**src/rtl/ym_timers_if.sv**
```systemverilog
// ym_timers_if: register-file side bundle for the YM2610 timer block.
// Load values, config and run pulses in; flags, strobes and run state out.
interface ym_timers_if;
    logic [9:0] TA_LOAD;
    logic [7:0] TB_LOAD;
    logic [5:0] CONFIG;
    logic       set_run_A;
    logic       clr_run_A;
    logic       set_run_B;
    logic       clr_run_B;
    logic       FLAG_A;
    logic       FLAG_B;
    logic       nIRQ;
    logic       TA_OVF;
    logic       TB_OVF;
    logic       RUN_A;
    logic       RUN_B;

    modport master (
        output TA_LOAD, TB_LOAD, CONFIG,
        output set_run_A, clr_run_A, set_run_B, clr_run_B,
        input  FLAG_A, FLAG_B, nIRQ, TA_OVF, TB_OVF, RUN_A, RUN_B
    );

    modport slave (
        input  TA_LOAD, TB_LOAD, CONFIG,
        input  set_run_A, clr_run_A, set_run_B, clr_run_B,
        output FLAG_A, FLAG_B, nIRQ, TA_OVF, TB_OVF, RUN_A, RUN_B
    );
endinterface

```
**src/rtl/ym_timers.sv**
```systemverilog
// ym_timers: YM2610 Timer A / Timer B with free-running prescaler,
// overflow flags, IRQ and one-cycle overflow strobes.
module ym_timers #(
    parameter int PRESCALE = 72,
    parameter int TB_DIV   = 16
) (
    input  logic        PHI_M,
    input  logic        nRESET,
    ym_timers_if.slave  bus
);
    localparam int PW = $clog2(PRESCALE);
    localparam int DW = $clog2(TB_DIV);
    localparam logic [PW-1:0] PRE_MAX = PW'(PRESCALE - 1);
    localparam logic [DW-1:0] DIV_MAX = DW'(TB_DIV - 1);

    logic [PW-1:0] pre_q, pre_d;
    logic [DW-1:0] div_q, div_d;
    logic          tick_a, tick_b;

    logic [9:0] cnt_a_q, cnt_a_d;
    logic [7:0] cnt_b_q, cnt_b_d;
    logic       run_a_q, run_a_d;
    logic       run_b_q, run_b_d;
    logic       ovf_a_q, ovf_a_d;
    logic       ovf_b_q, ovf_b_d;
    logic       flag_a_q, flag_a_d;
    logic       flag_b_q, flag_b_d;

    // Load pulses in CONFIG[1:0] are deliberately ignored.
    logic unused_cfg;
    assign unused_cfg = ^bus.CONFIG[1:0];

    // Free-running prescaler and Timer B divider; run/load never touch them.
    always_comb begin
        tick_a = (pre_q == PRE_MAX);
        tick_b = tick_a && (div_q == DIV_MAX);
        pre_d  = tick_a ? '0 : pre_q + 1'b1;
        div_d  = div_q;
        if (tick_a) begin
            div_d = (div_q == DIV_MAX) ? '0 : div_q + 1'b1;
        end
    end

    // Timer A: start reloads (no count that edge), stop holds, else count.
    always_comb begin
        cnt_a_d = cnt_a_q;
        run_a_d = run_a_q;
        ovf_a_d = 1'b0;
        if (bus.set_run_A && !run_a_q) begin
            cnt_a_d = bus.TA_LOAD;
            run_a_d = 1'b1;
        end else if (bus.clr_run_A && !bus.set_run_A) begin
            run_a_d = 1'b0;
        end else if (run_a_q && tick_a) begin
            if (cnt_a_q == 10'd1023) begin
                cnt_a_d = bus.TA_LOAD;
                ovf_a_d = 1'b1;
            end else begin
                cnt_a_d = cnt_a_q + 10'd1;
            end
        end
    end

    // Timer B: same control as A, clocked by the divided tick.
    always_comb begin
        cnt_b_d = cnt_b_q;
        run_b_d = run_b_q;
        ovf_b_d = 1'b0;
        if (bus.set_run_B && !run_b_q) begin
            cnt_b_d = bus.TB_LOAD;
            run_b_d = 1'b1;
        end else if (bus.clr_run_B && !bus.set_run_B) begin
            run_b_d = 1'b0;
        end else if (run_b_q && tick_b) begin
            if (cnt_b_q == 8'd255) begin
                cnt_b_d = bus.TB_LOAD;
                ovf_b_d = 1'b1;
            end else begin
                cnt_b_d = cnt_b_q + 8'd1;
            end
        end
    end

    // Flags: a qualified overflow beats a same-edge clear so no event is lost.
    always_comb begin
        flag_a_d = flag_a_q;
        flag_b_d = flag_b_q;
        if (bus.CONFIG[4]) begin
            flag_a_d = 1'b0;
        end
        if (bus.CONFIG[5]) begin
            flag_b_d = 1'b0;
        end
        if (ovf_a_d && bus.CONFIG[2]) begin
            flag_a_d = 1'b1;
        end
        if (ovf_b_d && bus.CONFIG[3]) begin
            flag_b_d = 1'b1;
        end
    end

    // State registers with synchronous active-low reset.
    always_ff @(posedge PHI_M) begin
        if (!nRESET) begin
            pre_q    <= '0;
            div_q    <= '0;
            cnt_a_q  <= '0;
            cnt_b_q  <= '0;
            run_a_q  <= 1'b0;
            run_b_q  <= 1'b0;
            ovf_a_q  <= 1'b0;
            ovf_b_q  <= 1'b0;
            flag_a_q <= 1'b0;
            flag_b_q <= 1'b0;
        end else begin
            pre_q    <= pre_d;
            div_q    <= div_d;
            cnt_a_q  <= cnt_a_d;
            cnt_b_q  <= cnt_b_d;
            run_a_q  <= run_a_d;
            run_b_q  <= run_b_d;
            ovf_a_q  <= ovf_a_d;
            ovf_b_q  <= ovf_b_d;
            flag_a_q <= flag_a_d;
            flag_b_q <= flag_b_d;
        end
    end

    assign bus.FLAG_A = flag_a_q;
    assign bus.FLAG_B = flag_b_q;
    assign bus.nIRQ   = ~(flag_a_q | flag_b_q);
    assign bus.TA_OVF = ovf_a_q;
    assign bus.TB_OVF = ovf_b_q;
    assign bus.RUN_A  = run_a_q;
    assign bus.RUN_B  = run_b_q;
endmodule

```
**src/flat_wrapper.sv**
```systemverilog
// flat-port wrapper written by rule: the top's interface ports become plain ports
module ym_timers_flat 
#(
    parameter int PRESCALE = 72,
    parameter int TB_DIV   = 16
)
  (PHI_M, nRESET, bus_TA_LOAD, bus_TB_LOAD, bus_CONFIG, bus_set_run_A, bus_clr_run_A, bus_set_run_B, bus_clr_run_B, bus_FLAG_A, bus_FLAG_B, bus_nIRQ, bus_TA_OVF, bus_TB_OVF, bus_RUN_A, bus_RUN_B);
  ym_timers_if bus_i ();
  input  logic PHI_M;
  input  logic nRESET;
  input wire logic [$bits(bus_i.TA_LOAD)-1:0] bus_TA_LOAD;
  input wire logic [$bits(bus_i.TB_LOAD)-1:0] bus_TB_LOAD;
  input wire logic [$bits(bus_i.CONFIG)-1:0] bus_CONFIG;
  input wire logic [$bits(bus_i.set_run_A)-1:0] bus_set_run_A;
  input wire logic [$bits(bus_i.clr_run_A)-1:0] bus_clr_run_A;
  input wire logic [$bits(bus_i.set_run_B)-1:0] bus_set_run_B;
  input wire logic [$bits(bus_i.clr_run_B)-1:0] bus_clr_run_B;
  output wire logic [$bits(bus_i.FLAG_A)-1:0] bus_FLAG_A;
  output wire logic [$bits(bus_i.FLAG_B)-1:0] bus_FLAG_B;
  output wire logic [$bits(bus_i.nIRQ)-1:0] bus_nIRQ;
  output wire logic [$bits(bus_i.TA_OVF)-1:0] bus_TA_OVF;
  output wire logic [$bits(bus_i.TB_OVF)-1:0] bus_TB_OVF;
  output wire logic [$bits(bus_i.RUN_A)-1:0] bus_RUN_A;
  output wire logic [$bits(bus_i.RUN_B)-1:0] bus_RUN_B;
  assign bus_i.TA_LOAD = bus_TA_LOAD;
  assign bus_i.TB_LOAD = bus_TB_LOAD;
  assign bus_i.CONFIG = bus_CONFIG;
  assign bus_i.set_run_A = bus_set_run_A;
  assign bus_i.clr_run_A = bus_clr_run_A;
  assign bus_i.set_run_B = bus_set_run_B;
  assign bus_i.clr_run_B = bus_clr_run_B;
  assign bus_FLAG_A = bus_i.FLAG_A;
  assign bus_FLAG_B = bus_i.FLAG_B;
  assign bus_nIRQ = bus_i.nIRQ;
  assign bus_TA_OVF = bus_i.TA_OVF;
  assign bus_TB_OVF = bus_i.TB_OVF;
  assign bus_RUN_A = bus_i.RUN_A;
  assign bus_RUN_B = bus_i.RUN_B;
  ym_timers #(.PRESCALE(PRESCALE), .TB_DIV(TB_DIV)) u_core (.PHI_M(PHI_M), .nRESET(nRESET), .bus(bus_i));
endmodule
```
**config.mk**
```make
export PLATFORM = asap7
export DESIGN_NAME = ym_timers_flat
export DESIGN_NICKNAME = d
export VERILOG_FILES = /design/src/rtl/ym_timers_if.sv /design/src/rtl/ym_timers.sv /design/src/flat_wrapper.sv
export SDC_FILE = /design/constraint.sdc
export NUM_CORES = 1
export LEC_CHECK = 0
export ABC_AREA = 1
export BUFFER_PORTS_ARGS = -buffer_cell BUFx4_ASAP7_75t_R
export CORE_MARGIN = 1
export CORE_UTILIZATION = 45
export CORNER = TC
export DETAILED_ROUTE_END_ITERATION = 10
export GPL_TIMING_DRIVEN = 0
export HOLD_SLACK_MARGIN = 8.0
export PLACE_DENSITY = 0.68
export SYNTH_ARGS = -nofsm -noshare
export SYNTH_HDL_FRONTEND = slang
export SYNTH_SLANG_ARGS = --single-unit
export TNS_END_PERCENT = 1
```
**constraint.sdc**
```tcl
# times in ps, capacitances in fF
create_clock -name PHI_M -period 310 [get_ports PHI_M]
set_input_delay 62 -clock PHI_M [delete_from_list [all_inputs] [get_ports PHI_M]]
set_output_delay 62 -clock PHI_M [all_outputs]
set_load 0.5 [all_outputs]
```
Word-level counts from Yosys, hierarchy flattened
Index checks and enable logic that the tools add are counted.
{"block": "totals", "register_bits": 35, "latchBits": 0, "mem_bits_rw": 0, "rom_bits": 0, "input_bits": 30, "out_inout_bits": 7, "wordCells": 70, "memories": 0}
{"block": "op_classes", "n_addsub": 4, "n_mul": 0, "n_div": 0, "order_cmp": 0, "eq_ne": 6, "shifts": 0, "muxes": 25, "n_bitwise": 3, "n_reduce_logical": 22}
{"op": "$mux W10", "count": 4}
{"op": "$mux W8", "count": 4}
{"op": "$mux W1", "count": 16}
{"op": "$reduce_bool A2 Y1", "count": 6}
{"op": "$add A10 B1 Y10 const B", "count": 1}
{"op": "$eq A10 B10 Y1 const B", "count": 1}
{"op": "$logic_and A1 B1 Y1", "count": 9}
{"op": "$add A8 B1 Y8 const B", "count": 1}
{"op": "$eq A8 B8 Y1 const B", "count": 1}
{"op": "$add A7 B1 Y7 const B", "count": 1}
{"op": "$eq A7 B7 Y1 const B", "count": 1}
{"op": "$add A4 B1 Y4 const B", "count": 1}
{"op": "$eq A4 B4 Y1 const B", "count": 1}
{"op": "$logic_not A1 Y1", "count": 4}
{"op": "$mux W4", "count": 1}
{"op": "$ne A2 B1 Y1 const B", "count": 2}
{"op": "$reduce_and A2 Y1", "count": 2}
{"op": "$not A1 Y1", "count": 2}
{"op": "$reduce_or A2 Y1", "count": 1}
{"op": "$or A1 B1 Y1", "count": 1}

Longest topological paths before layout
Gate-level depths: netlist of the first run.
{"block": "logic_depth", "word_depth": 8, "depth_mapped": 8}

Least setup slack after synthesis of the first run
No wires, ideal clock.
{"block": "synth_timing", "path_type": "flip-flop to flip-flop", "startpoint": "register u_core.pre_q[0]", "endpoint": "register u_core.cnt_a_q[1]", "setup_ps": 20.4, "arrival_time_ps": 246.9, "required_time_ps": 289.6, "setup_slack_ps": 42.6, "path_stages_with_launch": 9, "path_buffers": 0, "period_less_slack_ps": 267.4, "cell_sequence": "DFFHQNx1 -> NOR2x2 -> NAND3x2 -> NOR2x2 -> AOI21x1 -> INVx4 -> OAI21x1 -> NOR2x1 -> NOR2x2"}
{"block": "synth_via", "elab_chain_cells": 4}
{"item": "start, declared", "line_no": "ym_timers.sv:16", "text": "logic [PW-1:0] pre_q, pre_d;"}
{"item": "start signal, assigned", "line_no": "ym_timers.sv:116", "text": "pre_q <= pre_d;"}
{"item": "$eq A7 B7 Y1", "line_no": "ym_timers.sv:35", "text": "tick_a = (pre_q == PRE_MAX);"}
{"item": "$logic_and A1 B1 Y1", "line_no": "ym_timers.sv:54", "text": "end else if (run_a_q && tick_a) begin"}
{"item": "$reduce_bool A2 Y1 (no line)"}
{"item": "$reduce_and A2 Y1 (no line)"}
{"item": "end signal, assigned", "line_no": "ym_timers.sv:118", "text": "cnt_a_q <= cnt_a_d;"}
{"item": "end, declared", "line_no": "ym_timers.sv:20", "text": "logic [9:0] cnt_a_q, cnt_a_d;"}
Every way passes these cells.
A chain may end at the register's enable or synchronous reset.

Worst setup path after layout of the first run
Ends and elaborated chain as after synthesis.

==> flow_summary.json, run 1 <==
{
  "dp_hpwl_um": 378,
  "cts_inserted_buffers": 5,
  "die_h_um": 10.4,
  "finalSetupViolations": 0,
  "finClkSkew_ps": 6.53,
  "crit_path_end": "u_core.cnt_a_q[1]$_SDFFE_PN0P_",
  "layout_common_cells": "INVx1 (43), DFFHQNx1 (35), BUFx4 (33)",
  "worst_pin_slew_ps": 108,
  "r2r_start": "u_core.pre_q[0]$_SDFF_PP0_",
  "clk_pin_slew_ps": 36,
  "cts_max_level": 2,
  "rows": 30,
  "final.setup.tns_ps": 0,
  "rr_worst_depth": 8,
  "cts_tree": "built",
  "yosys_register_bits": 35,
  "holdBufCountCts": 0,
  "first_iter_violations": 15,
  "hold_viol_final": 0,
  "arrival_ps": 331,
  "crit_type": "reg -> reg",
  "syn_to_final_growth_pct": 18.7,
  "fin_nets": 331,
  "regToRegSetupSlack_ps": 18,
  "clock_sinks": 35,
  "cp_common_cell": "NOR2x2",
  "drv_slew": 0,
  "hp-start": "bus_CONFIG[3]",
  "timing.rr.end": "u_core.cnt_a_q[1]$_SDFFE_PN0P_",
  "boundaryPins": 37,
  "routabilityCongestion": 0.537,
  "drc": 0,
  "fmaxAchievable_mhz": 3430,
  "root_buffer": "BUFx2",
  "startpoint_type": "register",
  "port_buffers": 33,
  "yosysSeqAreaShare_pct": 32.4,
  "path_cells": "NOR2x2 -> NAND3x2 -> NOR2x2 -> AOI21x1 -> INVx4 -> OAI21x1 -> NOR2x1 -> NOR2x2",
  "fin_cells": 362,
  "max-slew-margin-rel_pct": 66.4,
  "ir_drop_uv": 1870,
  "dieArea_um2": 107,
  "start_util_pct": 46.7,
  "power_density_nw_per_um2": 8150,
  "use_m2_pct": 14.4,
  "grt-ovfl-total": 0,
  "routed_wl_um": 491,
  "design.core.area_um2": 67.4,
  "first_global_vias": 2001,
  "cpMaxStageDelayCell": "DFFHQNx1",
  "die_w_um": 10.4,
  "power.leakage_uw": 0.0307,
  "track_usage_pct": 6.03,
  "cts_buffer_depth": 2,
  "fin_crit_ps": 292,
  "max_stage_delay_ps": 72,
  "path_max_fanout": 10,
  "drive_gt1_share_pct": 30.5,
  "rsz0062_at_grt": "no",
  "yosys_warnings": 1,
  "use_m4_pct": 1.90,
  "use_m3_pct": 10.5,
  "post_cts_resized": 0,
  "cts_setup_buffers": 0,
  "period_share_pct": 94.1,
  "crit_start": "u_core.pre_q[0]$_SDFF_PP0_",
  "required_ps": 350,
  "grt_pass1_wl_um": 845,
  "grt_busiest_layer": "M2",
  "syn_nets": 291,
  "vias_per_cell": 5.67,
  "clkLatencyLatePin_ps": 54,
  "wl_per_cell_um": 1.36,
  "drt_pass1_iterations": 2,
  "status": "completed",
  "grt_max_degree": 12,
  "cp-end-kind": "register",
  "syn_area_per_cell_um2": 0.121,
  "antenna_left": 0,
  "syn_inst": 261,
  "drv_cap": 0,
  "final_common_cell": "INVx1",
  "placed_cells": 354,
  "netlist_area_um2": 31.5,
  "synth_cell_types": 28,
  "hold_class": "in -> reg",
  "num_antenna_cells": 0,
  "dr_total_vias": 2054
}
[sequential cells by signal (all words and copies together), names as in the netlist, 4 cells and up]
name            count
u_core.pre_q        7
u_core.cnt_a_q     10
u_core.cnt_b_q      8
u_core.div_q        4
[cells in the mapped netlist (all sizes together)]
cell type / n / area, um2
OAI21: 25 / 2.92
NOR3: 2 / 0.321
NAND2: 24 / 2.22
AOI211: 2 / 0.350
BUF: 3 / 0.219
AO31: 1 / 0.233
NOR2: 38 / 3.67
OR2: 3 / 0.262
OAI22: 1 / 0.146
OR3: 4 / 0.350
AND4: 2 / 0.204
NAND3: 3 / 0.744
XOR2: 4 / 0.642
AO21: 15 / 1.31
OA21: 10 / 1.02
XNOR2: 2 / 0.321
AOI21: 18 / 2.10
AND2: 15 / 1.46
AND3: 8 / 0.700
DFFHQN: 35 / 10.2
INV: 46 / 2.08
[routing by layer]
metal / wire (um) / share of wire, %
M7: 0 / 0
M6: 0 / 0
M5: 25 / 5.1
M4: 30 / 6.1
M3: 209 / 43
M2: 226 / 46
[through the flow]
stage,utilization (%),hold slack [ps],setup WS (ps),instance area [um2],total power (uW)
after floorplan,-,58.9,42.6,31.5,210
after global placement,54.3,61.7,2.33,36.6,225
after detailed placement,54.3,61.5,2.87,36.6,225
after CTS,55.5,27.6,14.5,37.4,306
after global routing,55.5,26.0,2.96,37.4,313
final,55.5,28.6,18.3,37.4,304
[how the worst min path moves through the flow]
stage,to,slack (ps),depth (start not counted)
detailed placement,u_core.div_q[1]$_SDFFE_PN0P_,62,1
floorplan,u_core.div_q[1]$_SDFFE_PN0P_,59,1
CTS,u_core.bus.FLAG_B$_SDFFE_PN0P_,28,3
finish,u_core.bus.FLAG_B$_SDFFE_PN0P_,29,3
global route,u_core.bus.FLAG_B$_SDFFE_PN0P_,26,3
global placement,u_core.div_q[1]$_SDFFE_PN0P_,62,1
[where the power goes]
part           leakage, uW  switching, uW  internal (uW)
combinational       0.0220           37.5           32.3
clock             0.000861           48.2           37.1
sequential         0.00782           7.27            142
[worst max-delay path: cells and delay by family, from the launching register on]
| kind | cells | cell delay (ps) |
|---|---|---|
| compound gates | 2 | 66 |
| buf+inv | 1 | 28 |
| flops | 1 | 72 |
| simple gates | 5 | 109 |
[area by class of cell]
cell class                 instances  area [um2]
buffer                             3       0.219
clock buffer                       7       0.685
clock inverter                     1      0.0729
fill                             384        30.0
inverter                          46        2.08
multi-input combinational        177        19.0
sequential                        35        10.2
tap                               60        1.75
timing repair buffer              33        3.37
[logic make-up after synthesis]
kind of cell | synth area share [%]
xor gates and xnor gates | 3.06
buffers and inverters | 7.32
and+or+nand+nor | 31.5
DFF | 32.4
AOI/OAI and AO/OA | 25.7
Note: power is estimated with default switching activity, not from simulation.
==> run 2, diff against run 1 <==
--- a/config.mk
+++ b/config.mk
@@ -14,6 +14,7 @@
 export GPL_TIMING_DRIVEN = 0
 export HOLD_SLACK_MARGIN = 8.0
 export PLACE_DENSITY = 0.68
+export RECOVER_POWER = 25
 export SYNTH_ARGS = -nofsm -noshare
 export SYNTH_HDL_FRONTEND = slang
 export SYNTH_SLANG_ARGS = --single-unit
==> run 2 against run 1 <==
Net effect:
- non-clock buffer count did not move
- register-to-register slack barely moved
- die area did not move
- routed wire length did not move
- largest cell class unchanged
- utilization fell by 0.13 points
- power fell by 0.17%
- count of clock-buffer cells in the layout did not move
==> flow_summary.json, run 2 (same netlist as run 1, synthesis figures left out) <==
{
  "layout_common_cells": "INVx1 (43), DFFHQNx1 (35), BUFx4 (33)",
  "fmaxAchievable_mhz": 3430,
  "cp-end-kind": "register",
  "routed_wl_um": 491,
  "hp-start": "bus_CONFIG[3]",
  "final_common_cell": "INVx1",
  "clkLatencyLatePin_ps": 54,
  "fin_nets": 331,
  "drt_pass1_iterations": 2,
  "vias_per_cell": 5.67,
  "cts_tree": "built",
  "rsz0062_at_grt": "no",
  "first_global_vias": 2001,
  "first_iter_violations": 15,
  "dr_total_vias": 2054,
  "finClkSkew_ps": 6.54,
  "antenna_left": 0,
  "root_buffer": "BUFx2",
  "clk_pin_slew_ps": 36,
  "grt_max_degree": 12,
  "cts_buffer_depth": 2,
  "clock_sinks": 35,
  "design.core.area_um2": 67.4,
  "port_buffers": 33,
  "die_w_um": 10.4,
  "total_power_uw": 304,
  "track_usage_pct": 6.03,
  "max-slew-margin-rel_pct": 66.4,
  "regToRegSetupSlack_ps": 18,
  "die_h_um": 10.4,
  "arrival_ps": 331,
  "grt-ovfl-total": 0,
  "drc": 0,
  "r2r_start": "u_core.pre_q[0]$_SDFF_PP0_",
  "worst_pin_slew_ps": 108,
  "fin_crit_ps": 292,
  "period_share_pct": 94.1,
  "drive_gt1_share_pct": 30.5,
  "startpoint_type": "register",
  "post_cts_resized": 0,
  "drv_slew": 0,
  "start_util_pct": 46.7,
  "cts_max_level": 2,
  "power_density_nw_per_um2": 8150,
  "largest_register_ffs": 10,
  "hold_class": "in -> reg",
  "rr_worst_depth": 8,
  "required_ps": 350,
  "dieArea_um2": 107,
  "hold_viol_final": 0,
  "holdBufCountCts": 0,
  "status": "completed",
  "regMostFlops": "u_core.cnt_a_q",
  "boundaryPins": 37,
  "wl_per_cell_um": 1.36,
  "crit_type": "reg -> reg",
  "ir_drop_uv": 1870,
  "holdPathStages": 3,
  "largestRegisters": "u_core.cnt_a_q: 10 flops, u_core.cnt_b_q: 8 flops, u_core.pre_q: 7 flops",
  "finalSetupViolations": 0,
  "timing.rr.end": "u_core.cnt_a_q[1]$_SDFFE_PN0P_",
  "finalWorstSetupSlack_ps": 18.3,
  "routabilityCongestion": 0.537,
  "path_max_fanout": 10,
  "rows": 30,
  "drv_cap": 0,
  "syn_to_final_growth_pct": 18.4,
  "grt_pass1_wl_um": 845,
  "cts_inserted_buffers": 5,
  "power.leakage_uw": 0.0306,
  "pre_cts_slack_ps": 2.87,
  "cts_setup_buffers": 0,
  "final.setup.tns_ps": 0,
  "holdPathEnd": "u_core.bus.FLAG_B$_SDFFE_PN0P_",
  "dp_hpwl_um": 378,
  "num_antenna_cells": 0
}
-- run 2: changes by cell type in the layout (fill, tap and decap cells not counted) --
cell	previous run	this run
AND2x2	13	14
AND2x6	1	0
-- run 2: metal layers --
layer	global-route usage, %	wire, um	up-vias	part of all wire, %
M1	-	-	908	-
M6	0	0	0	0
M5	2.90	25	0	5.1
M7	0	0	-	0
M4	1.90	29	24	5.9
M3	10.5	209	72	43
M2	14.4	226	1050	46
-- run 2: worst max path at each step --
stage / start / end / cells past startpoint
floorplan: u_core.pre_q[0]$_SDFF_PP0_ / u_core.cnt_a_q[1]$_SDFFE_PN0P_ / 8
global placement: bus_set_run_A / u_core.cnt_a_q[1]$_SDFFE_PN0P_ / 8
detailed placement: bus_set_run_A / u_core.cnt_a_q[1]$_SDFFE_PN0P_ / 8
CTS: u_core.pre_q[0]$_SDFF_PP0_ / u_core.cnt_a_q[1]$_SDFFE_PN0P_ / 8
global route: u_core.pre_q[0]$_SDFF_PP0_ / u_core.cnt_a_q[1]$_SDFFE_PN0P_ / 8
finish: u_core.pre_q[0]$_SDFF_PP0_ / u_core.cnt_a_q[1]$_SDFFE_PN0P_ / 8
-- run 2: worst max-delay path, cell delays in order, from the launching register on --
cell and delay, ps:
DFFHQNx1 72, NOR2x2 28, NAND3x2 23, NOR2x2 29
AOI21x1 52, INVx4 28, OAI21x1 14, NOR2x1 17
NOR2x2 11
-- run 2: final cells by class --
type	instances	area (um2)
buffer	3	0.219
clock buffer	7	0.685
clock inverter	1	0.0729
fill	385	30.1
inverter	46	2.08
multi-input combinational	177	18.9
sequential	35	10.2
tap	60	1.75
timing repair buffer	33	3.37
-- run 2: metrics by stage --
step	cell area (um2)	util, %	instances	hold slack (ps)
floorplan	31.5	-	261	58.9
finish	37.3	55.3	362	28.6
global route	37.3	55.3	362	26.0
detailed placement	36.6	54.3	354	61.5
global placement	36.6	54.3	354	61.7
CTS	37.4	55.5	362	27.6
-- run 2: power by group --
part / internal, uW / switching, uW
clock: 37.1 / 48.3
sequential: 142 / 7.21
combinational: 31.9 / 37.4
total: 211 / 92.9
==> run 3, diff against run 2 <==
--- a/config.mk
+++ b/config.mk
@@ -13,7 +13,7 @@
 export DETAILED_ROUTE_END_ITERATION = 10
 export GPL_TIMING_DRIVEN = 0
 export HOLD_SLACK_MARGIN = 8.0
-export PLACE_DENSITY = 0.68
+export PLACE_DENSITY = 0.66
 export RECOVER_POWER = 25
 export SYNTH_ARGS = -nofsm -noshare
 export SYNTH_HDL_FRONTEND = slang
==> run 3 against run 2 <==
Net effect:
- count of clock-buffer cells in the layout rose by 1
- critical endpoint unchanged
- clock skew fell by 1.7 ps
- design area decreased by 0.23%
- largest power group unchanged
==> flow_summary.json, run 3 (same netlist as run 1, synthesis figures left out) <==
{
  "status": "completed",
  "drv_cap": 0,
  "grt_pass1_wl_um": 874,
  "place_area_um2": 36.6,
  "track_usage_pct": 6.15,
  "cts_setup_buffers": 0,
  "seqCellArea_um2": 10.2,
  "largest_register_ffs": 10,
  "regToRegSetupSlack_ps": 15,
  "drive_gt1_share_pct": 30.5,
  "period_share_pct": 95.1,
  "grt_max_degree": 11,
  "arrival_ps": 334,
  "crit_start": "u_core.pre_q[0]$_SDFF_PP0_",
  "first_iter_violations": 28,
  "cts_inserted_buffers": 5,
  "wl_m3_um": 231,
  "timing.rr.end": "u_core.cnt_a_q[1]$_SDFFE_PN0P_",
  "holdBufCountCts": 0,
  "dp_hpwl_um": 389,
  "dr_wl_m4_um": 24,
  "dr_total_vias": 2107,
  "power.leakage_uw": 0.0304,
  "die_h_um": 10.4,
  "rows": 30,
  "routabilityCongestion": 0.530,
  "wl_m2_um": 223,
  "fin_crit_ps": 295,
  "worst_pin_slew_ps": 110,
  "cp-end-kind": "register",
  "r2r_start": "u_core.pre_q[0]$_SDFF_PP0_",
  "num_antenna_cells": 0,
  "port_buffers": 33,
  "first_global_vias": 2091,
  "clk_pin_slew_ps": 33,
  "antenna_left": 0,
  "clkLatencyLatePin_ps": 52,
  "root_buffer": "BUFx2",
  "drc": 0,
  "path_max_fanout": 10,
  "routed_wl_um": 504,
  "layout_common_cells": "INVx1 (43), DFFHQNx1 (35), BUFx4 (33)",
  "power_density_nw_per_um2": 7930,
  "final.setup.tns_ps": 0,
  "design_area_um2": 37.2,
  "drv_slew": 0,
  "cts_tree": "built",
  "die_w_um": 10.4,
  "multi_input_area_um2": 18.9,
  "fmaxAchievable_mhz": 3390,
  "total_power_uw": 295,
  "crit_type": "reg -> reg",
  "largestRegisters": "u_core.cnt_a_q: 10 flops, u_core.cnt_b_q: 8 flops, u_core.pre_q: 7 flops",
  "dr.max_layer_used": "M5",
  "required_ps": 349,
  "hold_class": "in -> reg",
  "nFillCells": 400,
  "start_util_pct": 46.7,
  "crit_path_end": "u_core.cnt_a_q[1]$_SDFFE_PN0P_",
  "dieArea_um2": 107,
  "max-slew-margin-rel_pct": 65.7,
  "regMostFlops": "u_core.cnt_a_q",
  "finalSetupViolations": 0,
  "design.core.area_um2": 67.4,
  "startpoint_type": "register",
  "post_cts_resized": 0,
  "boundaryPins": 37,
  "finClkSkew_ps": 4.86,
  "cts_max_level": 2,
  "hold_viol_final": 0,
  "ir_drop_uv": 1830,
  "rsz0062_at_grt": "no",
  "clock_sinks": 35,
  "vias_per_cell": 5.82,
  "syn_to_final_growth_pct": 18.1,
  "grt-ovfl-total": 0,
  "final_common_cell": "INVx1",
  "rr_worst_depth": 8,
  "drt_pass1_iterations": 3,
  "wl_per_cell_um": 1.39,
  "holdPathStages": 3,
  "cts_buffer_depth": 2,
  "fin_nets": 331
}
## run 3: cell type report
cell class | instances | area share, %
Buffer | 3 | 0.588
Clock buffer | 8 | 1.80
Inverter | 46 | 5.61
Multi-Input combinational cell | 177 | 50.8
Sequential cell | 35 | 27.5
Tap cell | 60 | 4.71
Timing Repair Buffer | 33 | 9.06
## run 3: how the worst min path moves through the flow
stage                                           endpoint                         start  slack (ps)
final                     u_core.bus.FLAG_B$_SDFFE_PN0P_                 bus_CONFIG[3]          31
after global routing      u_core.bus.FLAG_B$_SDFFE_PN0P_                 bus_CONFIG[3]          28
after CTS                 u_core.bus.FLAG_B$_SDFFE_PN0P_                 bus_CONFIG[3]          30
after detailed placement    u_core.div_q[1]$_SDFFE_PN0P_  u_core.div_q[1]$_SDFFE_PN0P_          61
after global placement      u_core.div_q[1]$_SDFFE_PN0P_  u_core.div_q[1]$_SDFFE_PN0P_          61
after floorplan             u_core.div_q[1]$_SDFFE_PN0P_  u_core.div_q[1]$_SDFFE_PN0P_          59
## run 3: per-layer routing
metal,vias up,GRT usage (%)
M6,0,0
M7,-,0
M2,1120,13.9
M4,21,2.16
M5,0,2.44
M1,908,-
M3,58,11.6
## run 3: worst max-delay path, cell delays in order (launching register included)
cell	delay (ps)
DFFHQNx1	71
NOR2x2	28
NAND3x2	23
NOR2x2	30
AOI21x1	53
INVx4	29
OAI21x1	15
NOR2x1	17
NOR2x2	11
## run 3: per-stage QoR
step | std cells | util (%) | hold slack (ps) | setup slack, ps
finish | 362 | 55.2 | 31.4 | 15.1
floorplan | 261 | - | 58.9 | 42.6
CTS | 362 | 55.3 | 30.3 | 15.8
global route | 362 | 55.2 | 28.4 | 0.704
global placement | 354 | 54.3 | 61.1 | 2.20
detailed placement | 354 | 54.3 | 61.1 | 4.76
## run 3: report_power, final
group / internal [uW] / switching, uW
Clock: 31.3 / 44.9
Sequential: 142 / 7.24
Combinational: 31.9 / 37.5
